<file path="src/rtl/clk_en_rst_seq_if.sv">
// Control/status bundle between a host and the clock-enable / reset sequencer.
// The host drives the requests and configuration. The sequencer drives reset, status and ticks.
interface clk_en_rst_seq_if #(
  parameter int NUM_CH    = 4,
  parameter int DIV_W     = 16,
  parameter int RST_CNT_W = 20
);
  logic                      sw_rst_req_i;
  logic [RST_CNT_W-1:0]      rst_hold_i;
  logic [NUM_CH-1:0]         ch_en_i;
  logic [NUM_CH*DIV_W-1:0]   div_val_i;
  logic                      rst_out_n;
  logic                      busy_o;
  logic                      rst_done_o;
  logic [NUM_CH-1:0]         ce_o;
  logic [NUM_CH-1:0]         tog_o;

  modport master (
    output sw_rst_req_i, rst_hold_i, ch_en_i, div_val_i,
    input  rst_out_n, busy_o, rst_done_o, ce_o, tog_o
  );

  modport slave (
    input  sw_rst_req_i, rst_hold_i, ch_en_i, div_val_i,
    output rst_out_n, busy_o, rst_done_o, ce_o, tog_o
  );
endinterface

</file>
<file path="src/rtl/clk_en_rst_seq.sv">
// Reset sequencer (pre-delay / hold / post-delay) plus NUM_CH divide-by-N tick channels.
// Every output is registered. The channels stay cleared while the sequenced reset is low.
module clk_en_rst_seq #(
  parameter int NUM_CH         = 4,
  parameter int DIV_W          = 16,
  parameter int RST_CNT_W      = 20,
  parameter int DEF_RST_CYCLES = 5000,
  parameter int PRE_CYCLES     = 2,
  parameter int POST_CYCLES    = 8
) (
  input  logic               bus_clk,
  input  logic               rst_sys,
  clk_en_rst_seq_if.slave    io
);

  // IDLE wait req | PRE pre-delay | HOLD rst_out_n low | POST post-delay | DONE done pulse
  typedef enum logic [2:0] {S_IDLE, S_PRE, S_HOLD, S_POST, S_DONE} state_e;

  localparam logic [RST_CNT_W-1:0] CNT_ONE = RST_CNT_W'(1);
  localparam logic [RST_CNT_W-1:0] PRE_LD  = RST_CNT_W'(PRE_CYCLES);
  localparam logic [RST_CNT_W-1:0] POST_LD = RST_CNT_W'(POST_CYCLES);
  localparam logic [RST_CNT_W-1:0] DEF_LD  = RST_CNT_W'(DEF_RST_CYCLES);

  state_e               state_q, state_d;
  logic [RST_CNT_W-1:0] seq_cnt_q, seq_cnt_d;
  logic [RST_CNT_W-1:0] hold_q, hold_d;
  logic                 rst_n_q, busy_q, done_q;
  logic                 rst_n_d;

  always_comb begin
    state_d   = state_q;
    seq_cnt_d = seq_cnt_q;
    hold_d    = hold_q;
    unique case (state_q)
      S_IDLE: begin
        if (io.sw_rst_req_i) begin
          state_d   = S_PRE;
          seq_cnt_d = PRE_LD;
          hold_d    = (io.rst_hold_i == '0) ? CNT_ONE : io.rst_hold_i;
        end
      end
      S_PRE: begin
        if (seq_cnt_q <= CNT_ONE) begin
          state_d   = S_HOLD;
          seq_cnt_d = hold_q;
        end else begin
          seq_cnt_d = seq_cnt_q - CNT_ONE;
        end
      end
      S_HOLD: begin
        if (seq_cnt_q <= CNT_ONE) begin
          state_d   = S_POST;
          seq_cnt_d = POST_LD;
        end else begin
          seq_cnt_d = seq_cnt_q - CNT_ONE;
        end
      end
      S_POST: begin
        if (seq_cnt_q <= CNT_ONE) begin
          state_d = S_DONE;
        end else begin
          seq_cnt_d = seq_cnt_q - CNT_ONE;
        end
      end
      S_DONE:  state_d = S_IDLE;
      default: state_d = S_IDLE;
    endcase
    rst_n_d = (state_d != S_HOLD);
  end

  // The cycle that is live as rst_sys falls is the first of the DEF_RST_CYCLES hold cycles.
  always_ff @(posedge bus_clk) begin
    if (rst_sys) begin
      state_q   <= S_HOLD;
      seq_cnt_q <= DEF_LD;
      hold_q    <= CNT_ONE;
      rst_n_q   <= 1'b0;
      busy_q    <= 1'b1;
      done_q    <= 1'b0;
    end else begin
      state_q   <= state_d;
      seq_cnt_q <= seq_cnt_d;
      hold_q    <= hold_d;
      rst_n_q   <= rst_n_d;
      busy_q    <= (state_d == S_PRE) || (state_d == S_HOLD) || (state_d == S_POST);
      done_q    <= (state_d == S_DONE);
    end
  end

  assign io.rst_out_n  = rst_n_q;
  assign io.busy_o     = busy_q;
  assign io.rst_done_o = done_q;

  logic [NUM_CH-1:0] ce_vec, tog_vec;

  for (genvar k = 0; k < NUM_CH; k++) begin : g_ch
    logic [DIV_W-1:0] cnt_q, div_q;
    logic             ce_q, tog_q, en_q;
    logic [DIV_W-1:0] div_in;
    logic             run, wrap;

    assign div_in = io.div_val_i[k*DIV_W +: DIV_W];
    // Clearing on both the current and the previous enable/reset level puts the first tick D edges after start.
    assign run    = rst_n_d & rst_n_q & io.ch_en_i[k] & en_q;
    assign wrap   = (div_q <= DIV_W'(1)) || (cnt_q == div_q - DIV_W'(1));

    always_ff @(posedge bus_clk) begin
      if (rst_sys) begin
        en_q  <= 1'b0;
        cnt_q <= '0;
        div_q <= div_in;
        ce_q  <= 1'b0;
        tog_q <= 1'b0;
      end else begin
        en_q <= io.ch_en_i[k];
        if (!run) begin
          cnt_q <= '0;
          div_q <= div_in;
          ce_q  <= 1'b0;
          tog_q <= 1'b0;
        end else if (wrap) begin
          cnt_q <= '0;
          div_q <= div_in;
          ce_q  <= 1'b1;
          tog_q <= ~tog_q;
        end else begin
          cnt_q <= cnt_q + DIV_W'(1);
          ce_q  <= 1'b0;
        end
      end
    end

    assign ce_vec[k]  = ce_q;
    assign tog_vec[k] = tog_q;
  end

  assign io.ce_o  = ce_vec;
  assign io.tog_o = tog_vec;

endmodule

</file>
<file path="src/flat_wrapper.sv">
// flat-port wrapper written by rule: the top's interface ports become plain ports
module clk_en_rst_seq_flat 
#(
  parameter int NUM_CH         = 4,
  parameter int DIV_W          = 16,
  parameter int RST_CNT_W      = 20,
  parameter int DEF_RST_CYCLES = 5000,
  parameter int PRE_CYCLES     = 2,
  parameter int POST_CYCLES    = 8
)
  (bus_clk, rst_sys, io_sw_rst_req_i, io_rst_hold_i, io_ch_en_i, io_div_val_i, io_rst_out_n, io_busy_o, io_rst_done_o, io_ce_o, io_tog_o);
  clk_en_rst_seq_if #(.NUM_CH(NUM_CH), .DIV_W(DIV_W), .RST_CNT_W(RST_CNT_W)) io_i ();
  input  logic bus_clk;
  input  logic rst_sys;
  input wire logic [$bits(io_i.sw_rst_req_i)-1:0] io_sw_rst_req_i;
  input wire logic [$bits(io_i.rst_hold_i)-1:0] io_rst_hold_i;
  input wire logic [$bits(io_i.ch_en_i)-1:0] io_ch_en_i;
  input wire logic [$bits(io_i.div_val_i)-1:0] io_div_val_i;
  output wire logic [$bits(io_i.rst_out_n)-1:0] io_rst_out_n;
  output wire logic [$bits(io_i.busy_o)-1:0] io_busy_o;
  output wire logic [$bits(io_i.rst_done_o)-1:0] io_rst_done_o;
  output wire logic [$bits(io_i.ce_o)-1:0] io_ce_o;
  output wire logic [$bits(io_i.tog_o)-1:0] io_tog_o;
  assign io_i.sw_rst_req_i = io_sw_rst_req_i;
  assign io_i.rst_hold_i = io_rst_hold_i;
  assign io_i.ch_en_i = io_ch_en_i;
  assign io_i.div_val_i = io_div_val_i;
  assign io_rst_out_n = io_i.rst_out_n;
  assign io_busy_o = io_i.busy_o;
  assign io_rst_done_o = io_i.rst_done_o;
  assign io_ce_o = io_i.ce_o;
  assign io_tog_o = io_i.tog_o;
  clk_en_rst_seq #(.NUM_CH(NUM_CH), .DIV_W(DIV_W), .RST_CNT_W(RST_CNT_W), .DEF_RST_CYCLES(DEF_RST_CYCLES), .PRE_CYCLES(PRE_CYCLES), .POST_CYCLES(POST_CYCLES)) u_core (.bus_clk(bus_clk), .rst_sys(rst_sys), .io(io_i));
endmodule
</file>
<file path="config.mk">
export PLATFORM = asap7
export DESIGN_NAME = clk_en_rst_seq_flat
export DESIGN_NICKNAME = d
export VERILOG_FILES = /design/src/rtl/clk_en_rst_seq_if.sv /design/src/rtl/clk_en_rst_seq.sv /design/src/flat_wrapper.sv
export SDC_FILE = /design/constraint.sdc
export NUM_CORES = 1
export LEC_CHECK = 0
export BUFFER_PORTS_ARGS = -buffer_cell BUFx2_ASAP7_75t_R
export CORE_MARGIN = 0.5
export CORE_UTILIZATION = 40
export CORNER = BC
export CTS_CLUSTER_SIZE = 28
export DETAILED_ROUTE_END_ITERATION = 7
export GPL_ROUTABILITY_DRIVEN = 0
export MAX_ROUTING_LAYER = M5
export SLEW_MARGIN = 15
export SYNTH_ARGS = -nofsm -noshare
export SYNTH_HDL_FRONTEND = slang
export SYNTH_SLANG_ARGS = --single-unit
</file>
<file path="constraint.sdc">
# times in ps, capacitances in fF
create_clock -name bus_clk -period 480 [get_ports bus_clk]
set_input_delay 24 -clock bus_clk [delete_from_list [all_inputs] [get_ports bus_clk]]
set_output_delay 24 -clock bus_clk [all_outputs]
set_load 2 [all_outputs]
</file>
==> results.yml, run 1 <==
clock_tree:
  cts.path.max_buffers: 2
  clock-sinks: 185
  clk_latency_ps: 74
  clk_pin_slew_ps: 14
  cts_resized: 0
  cts_tree: "built"
  h-tree-depth: 4
  numCtsBuffers: 17
  cts_root_buffer: "BUFx4"
grt:
  grt_pass1_vias: 11100
  grtUsageTotal: 0.115
  grt_pass1_wl_mm: 5.03
  grt_max_degree: 41
  grt-ovfl-total: 0
setup_path:
  critPathRequiredTime_ps: 537
  r2r-end: "u_core.g_ch[1].div_q[13]"
  critPathArrivalTime_ps: 429
  rr_startpoint: "u_core.seq_cnt_q[8]"
  rrSetupSlack_ps: 108
  crit_path_max_fanout: 32
  start_kind: "flip-flop"
  r2r_cells: 8
  cp-end-kind: "flip-flop"
  critPathKind: "reg2reg"
pwr:
  powerDensity_nw_per_um2: 6820
  irDropWorstVdd_uv: 2980
  p_leak_nw: 121
  total_power_w: 0.00130
sta:
  finalCritPeriodShare: 0.775
  worstMarginPinSlew_ps: 245
  drv_slew: 0
  setup_viol: 0
  relSlewSlack: 0.236
  fin_skew_ps: 12.3
  period_needed_ps: 372
  rsz0062_at_grt: "no"
  hold_violations: 0
  fin_setup_tns_ps: 0
  fmax_mhz: 2690
layout:
  drive_above_1_share: 0.474
  layout_common_cells: "BUFx2 (413), DFFHQNx1 (185), INVx1 (131)"
  post-route-util: 0.488
  antenna_cells: 0
  syn_to_final_growth_pct: 20.2
  mostFrequentLayoutCell: "BUFx2"
  final_area_um2: 191
  nNetsFinal: 1664
route:
  dr.pass1.iters: 4
  post_drt_wl_per_cell_um: 1.82
  vias: 12000
  post-route-drc-count: 0
  ant_nets: 0
  routed_wirelength_mm: 3.15
  vias_per_cell: 6.95
  drtIter0Drc: 230
synthesis:
  syn-instance-count: 1222
  yosys.area.top_type_share: 0.339
  synthFlopType: "DFFHQNx1"
  syn_area_per_cell_um2: 0.130
  yosys_warnings: 1
  netlist-cell-type-count: 47
  synthArstFlopShare: 0
  ys_seq_elements: 185
  netlist_area_um2: 159
  synth_nets: 1313
  synth_top_area_cell: "DFFHQNx1"
  yosysSeqAreaShare: 0.339
  synth.area.top_cells: "DFFHQNx1 (34%), AND3x1 (6.7%), XNOR2x2 (6.2%)"
die:
  core_region_area_um2: 392
  dieWidth_um: 20.9
  pin_count: 102
  die_area_um2: 438
  start_util: 0.406
  row_count: 73
  die_height_um: 20.9
placement:
  placement.cell_area_um2: 163
  numPortBuffers: 101
  hpwl_mm: 2.11
min_path:
  min-delay-start: "io_div_val_i[35]"
  holdPathStages: 6
  hp-class: "in2reg"
  hold_end: "u_core.g_ch[2].div_q[3]"
run_status:
  status: "completed"
flow_run:
  cap_violations: 0
## cells in the mapped netlist (6+ instances only)
library cell,number
AO221x1,9
NAND2x1,76
INVx1,131
AO21x2,21
OR5x1,18
OAI21x1,33
AND3x4,8
AO21x1,55
OAI22x1,13
AND3x1,122
OA211x2,35
AOI211x1,10
BUFx2,47
OR2x2,34
DFFHQNx1,185
OR3x1,52
AOI21x1,18
AND4x1,31
NAND3x1,10
XNOR2x2,61
OR4x1,17
AND2x2,41
BUFx3,14
NOR2x1,17
BUFx6f,12
AND5x1,21
AND4x2,6
XOR2x2,52
OA21x2,31
AO32x1,8
## worst max-delay path, stage by stage (launching register included)
cell and delay [ps]:
DFFHQNx1 50, AND5x1 47, AND3x1 27, AND5x1 36, OR2x2 20, OR5x1 60
NOR2x2 71, OAI21x1 19, BUFx2 16
## registers in the layout (all words and copies together), names as in the netlist
register              count
u_core.g_ch.ce_q          4
u_core.io.rst_out_n       1
u_core.g_ch.en_q          4
u_core.seq_cnt_q         20
u_core.g_ch.cnt_q        64
u_core.io.busy_o          1
u_core.hold_q            20
u_core.state_q            2
u_core.g_ch.div_q        64
u_core.io.rst_done_o      1
u_core.g_ch.tog_q         4
## per-stage QoR
stage | hold slack (ps) | worst slack [ps] | instances
CTS | -1.62 | 114 | 1705
floorplan | 24.8 | 195 | 1222
detailed placement | 37.8 | 116 | 1389
global placement | 37.8 | 119 | 1389
global route | 0.178 | 90.6 | 1731
finish | 5.71 | 108 | 1731
## timing repair
action,in CTS,in global routing
hold endpoints to repair,100,26
hold buffers,285,26
setup buffers,0,0
## worst max-delay path by stage
stage                               endpoint  cells past startpoint                    start  slack, ps
CTS                 u_core.g_ch[1].div_q[13]                      8      u_core.seq_cnt_q[7]        114
global placement     u_core.g_ch[1].cnt_q[9]                      7      u_core.seq_cnt_q[7]        119
floorplan           u_core.g_ch[0].div_q[10]                     11  u_core.g_ch[0].div_q[6]        195
global route        u_core.g_ch[1].div_q[13]                      8      u_core.seq_cnt_q[7]         91
finish              u_core.g_ch[1].div_q[13]                      8      u_core.seq_cnt_q[8]        108
detailed placement  u_core.g_ch[1].cnt_q[14]                      7      u_core.seq_cnt_q[8]        116
## metal layers
metal,up-vias,GRT usage,routed length (um)
M7,-,-,0
M6,0,-,0
M5,0,0.0275,86
M4,97,0.0234,179
M3,480,0.181,1590
M2,6506,0.199,1290
M1,4950,-,-
## where the power goes
group	total, W	switching (W)	internal [W]
clock network	0.000513	0.000231	0.000282
logic	0.000177	0.0000606	0.000116
registers	0.000614	0.0000251	0.000589
## layout make-up
type                            instances  area, um2
Multi-Input combinational cell        824       91.4
Clock inverter                          6      0.816
Sequential cell                       185       53.9
Inverter                              131       5.73
Clock buffer                           25       4.72
Timing Repair Buffer                  414       30.2
Tap cell                              146       4.26
Fill cell                            1940        201
## cell families (layout without fill, tap and decap cells)
group,after synthesis,in the layout,share of synthesized area
flops,185,185,0.339
compound gates,248,248,0.179
buf+inv,213,576,0.0856
xor+xnor,114,114,0.115
simple gates,462,462,0.281
Power figures use the tool's default switching activity.
==> run 2, diff against run 1 <==
- clock period: 480 -> 350 ps (I/O delays scaled with it)
==> results.yml, run 2 (synthesis results as in run 1) <==
sta:
  hold_violations: 0
  rsz0062_at_grt: "no"
  drv_slew: 0
  fin_skew_ps: 6.41
  finalCritPeriodShare: 0.965
  period_needed_ps: 338
  setup_viol: 0
  fmax_mhz: 2960
  fin_setup_tns_ps: 0
  relSlewSlack: 0.699
  worstMarginPinSlew_ps: 96.4
route:
  drtIter0Drc: 226
  post-route-drc-count: 0
  vias: 11900
  dr.pass1.iters: 4
  post_drt_wl_per_cell_um: 1.81
  vias_per_cell: 6.75
  ant_nets: 0
  routed_wirelength_mm: 3.19
pwr:
  p_leak_nw: 125
  total_power_w: 0.00185
  powerDensity_nw_per_um2: 9490
  irDropWorstVdd_uv: 4700
clock_tree:
  cts_tree: "built"
  cts_resized: 0
  numCtsBuffers: 17
  h-tree-depth: 4
  clk_pin_slew_ps: 14
  clock-sinks: 185
  cts.path.max_buffers: 2
  cts_root_buffer: "BUFx4"
  clk_latency_ps: 68
run_status:
  status: "completed"
layout:
  drive_above_1_share: 0.485
  largestRegisters: "u_core.g_ch.cnt_q: 64 flops, u_core.g_ch.div_q: 64 flops"
  antenna_cells: 0
  multi_input_area_um2: 91.4
  syn_to_final_growth_pct: 22.4
  fillCellCount: 1931
  nNetsFinal: 1699
  layout_common_cells: "BUFx2 (425), DFFHQNx1 (185), INVx1 (131)"
  regArea_um2: 53.9
  post-route-util: 0.497
  mostFrequentLayoutCell: "BUFx2"
die:
  die_area_um2: 438
  die_height_um: 20.9
  dieWidth_um: 20.9
  core_region_area_um2: 392
  row_count: 73
  pin_count: 102
  start_util: 0.406
min_path:
  hp-class: "in2reg"
setup_path:
  critPathKind: "reg2reg"
  rr_startpoint: "u_core.g_ch[0].div_q[2]"
  cp-end-kind: "flip-flop"
  r2r_cells: 10
  rrSetupSlack_ps: 12
  crit_path_max_fanout: 17
  critPathArrivalTime_ps: 399
  endpoint: "u_core.g_ch[0].div_q[7]"
  crit_path_start: "u_core.g_ch[0].div_q[2]"
  r2r-end: "u_core.g_ch[0].div_q[7]"
  start_kind: "flip-flop"
  critPathRequiredTime_ps: 412
flow_run:
  cap_violations: 0
placement:
  numPortBuffers: 101
  hpwl_mm: 2.16
grt:
  grt_pass1_wl_mm: 5.19
  grt_max_degree: 41
  grt_pass1_vias: 11500
  grtUsageTotal: 0.118
  grt-ovfl-total: 0
==> run 2: through the flow <==
stage | instances | cell area, um2 | setup slack (ps) | hold slack (ps)
detailed placement | 1413 | 165 | 31.1 | 31.3
floorplan | 1222 | 159 | 65.2 | 18.3
finish | 1766 | 195 | 12.3 | 5.71
global placement | 1413 | 165 | 35.4 | 31.1
global route | 1766 | 195 | 8.12 | -0.615
CTS | 1734 | 192 | 17.5 | -7.52
==> run 2: worst max-delay path, stage by stage, from the launching register on <==
cell and delay (ps):
DFFHQNx1 49, AND4x1 47, BUFx6f 24, AND3x1 22
XNOR2x2 28, OR3x1 19, OR5x1 54, BUFx3 33
AND3x1 18, AO21x2 17, BUFx2 13
==> run 2: layout make-up <==
class / instances / area share
multi-input cells: 824 / 0.470
well taps: 146 / 0.0219
clock inverters: 5 / 0.00352
flip-flops and latches: 185 / 0.277
inverters: 131 / 0.0294
repair buffers: 449 / 0.171
clock buffers: 26 / 0.0278
==> run 2: worst min-delay path by stage <==
stage                     startpoint                 endpoint  slack, ps  cells past startpoint
floorplan           io_div_val_i[32]  u_core.g_ch[2].div_q[0]         18                      2
global placement    io_div_val_i[41]  u_core.g_ch[2].div_q[9]         31                      3
detailed placement  io_div_val_i[36]  u_core.g_ch[2].div_q[4]         31                      3
CTS                 io_div_val_i[54]  u_core.g_ch[3].div_q[6]         -8                      5
global route        io_rst_hold_i[4]         u_core.hold_q[4]       -0.6                      5
finish                       rst_sys     u_core.seq_cnt_q[18]          6                      5
==> run 2: power breakdown <==
group          internal, W  switching (W)
registers         0.000808      0.0000301
logic             0.000165      0.0000888
clock network     0.000442       0.000314
total              0.00141       0.000433
==> run 2: timing repair <==
action | CTS | global route
hold endpoints to repair | 102 | 32
setup buffers | 0 | 0
hold buffers | 290 | 32
==> run 2: routing by layer <==
layer	GRT usage	vias up	wire (um)
M7	-	-	0
M1	-	5021	-
M6	-	0	0
M3	0.188	390	1630
M5	0.0278	0	83
M4	0.0236	78	165
M2	0.203	6432	1320
==> run 3, diff against run 2 <==
- CAP_MARGIN: unset -> 25
- CORE_UTILIZATION: 40 -> 60
- PLACE_DENSITY: unset -> 0.82
==> results.yml, run 3 (synthesis results as in run 1) <==
layout:
  drive_above_1_share: 0.475
  nNetsFinal: 1666
  mostFrequentLayoutCell: "BUFx2"
  layout_common_cells: "BUFx2 (396), DFFHQNx1 (185), INVx1 (131)"
  antenna_cells: 0
  largestRegisters: "u_core.g_ch.cnt_q: 64 flops, u_core.g_ch.div_q: 64 flops"
  post-route-util: 0.734
  syn_to_final_growth_pct: 21.1
pwr:
  total_power_w: 0.00191
  powerDensity_nw_per_um2: 9900
  irDropWorstVdd_uv: 4370
  p_leak_nw: 124
flow_run:
  cap_violations: 0
die:
  row_count: 60
  die_area_um2: 299
  dieWidth_um: 17.3
  core_region_area_um2: 262
  pin_count: 102
  start_util: 0.606
  die_height_um: 17.3
route:
  post_drt_wl_per_cell_um: 1.87
  ant_nets: 0
  dr.pass1.iters: 4
  post-route-drc-count: 0
  routed_wirelength_mm: 3.20
  vias_per_cell: 7.21
  vias: 12300
  drtIter0Drc: 359
setup_path:
  critPathArrivalTime_ps: 389
  critPathRequiredTime_ps: 405
  cp-end-kind: "flip-flop"
  crit_path_max_fanout: 16
  start_kind: "flip-flop"
  rrSetupSlack_ps: 16
  critPathKind: "reg2reg"
sta:
  period_needed_ps: 334
  rsz0062_at_grt: "no"
  relSlewSlack: 0.697
  whs_ps: 1.56
  fmax_mhz: 2990
  drv_slew: 0
  setup_viol: 0
  hold_violations: 0
  worstMarginPinSlew_ps: 97.0
  fin_skew_ps: 6.39
  finalCritPeriodShare: 0.955
  fin_setup_tns_ps: 0
grt:
  grt-ovfl-total: 0
  grt_pass1_wl_mm: 5.29
  grt_pass1_vias: 11600
  grtUsageTotal: 0.170
  grt_max_degree: 41
clock_tree:
  cts_setup_buffers: 0
  cts_tree: "built"
  h-tree-depth: 4
  numCtsBuffers: 17
  clock-sinks: 185
  cts_root_buffer: "BUFx4"
  clk_latency_ps: 65
  clk_pin_slew_ps: 16
  cts.path.max_buffers: 2
min_path:
  hp-class: "in2reg"
placement:
  hpwl_mm: 1.95
  numPortBuffers: 101
run_status:
  status: "completed"
==> run 3: cell type report <==
class,instances,area (um2)
clock buffers,23,5.63
flip-flops and latches,185,53.9
multi-input cells,824,91.5
well taps,120,3.50
repair buffers,416,30.7
clock inverters,9,1.62
inverters,131,5.73
fillers,1153,69.8
==> run 3: power breakdown <==
group | internal (W) | switching, W
registers | 0.000807 | 0.0000304
logic | 0.000159 | 0.0000892
clock network | 0.000485 | 0.000336
==> run 3: worst max-delay path, stage by stage, from the launching register on <==
cell	delay (ps)
DFFHQNx1	48
AND4x1	56
AND3x1	28
XNOR2x2	26
OR5x1	28
OR5x1	60
NAND2x2	39
AO21x2	24
BUFx2	13
==> run 3: stage by stage <==
stage | cells | setup slack [ps] | cell area, um2
2_1_floorplan | 1222 | 65.2 | 159
3_3_place_gp | 1382 | 25.9 | 164
3_5_place_dp | 1382 | 21.7 | 164
4_1_cts | 1698 | 12.7 | 192
5_1_grt | 1708 | 11.4 | 193
6_report | 1708 | 15.9 | 193
==> run 3: final timing paths <==
path | cells past startpoint | from | endpoint
max reg2reg | 8 | u_core.g_ch[0].div_q[5] | u_core.g_ch[0].div_q[12]
min | 5 | io_div_val_i[50] | u_core.g_ch[3].div_q[2]
max | 8 | u_core.g_ch[0].div_q[5] | u_core.g_ch[0].div_q[12]
min reg2reg | 1 | u_core.seq_cnt_q[18] | u_core.seq_cnt_q[18]
==> run 3: timing repair <==
| action | in CTS | in global routing |
|---|---|---|
| resized for setup | 0 | 1 |
| hold buffers | 284 | 10 |
| endpoints found under the hold margin | 101 | 10 |
| setup endpoints to repair | 0 | 2 |
==> run 3: layer usage <==
| metal | up-vias | GRT usage | wire length, um |
|---|---|---|---|
| M6 | 0 | - | 0 |
| M3 | 688 | 0.282 | 1680 |
| M1 | 4955 | - | - |
| M7 | - | - | 0 |
| M5 | 0 | 0.0289 | 79 |
| M2 | 6582 | 0.300 | 1190 |
| M4 | 87 | 0.0214 | 245 |
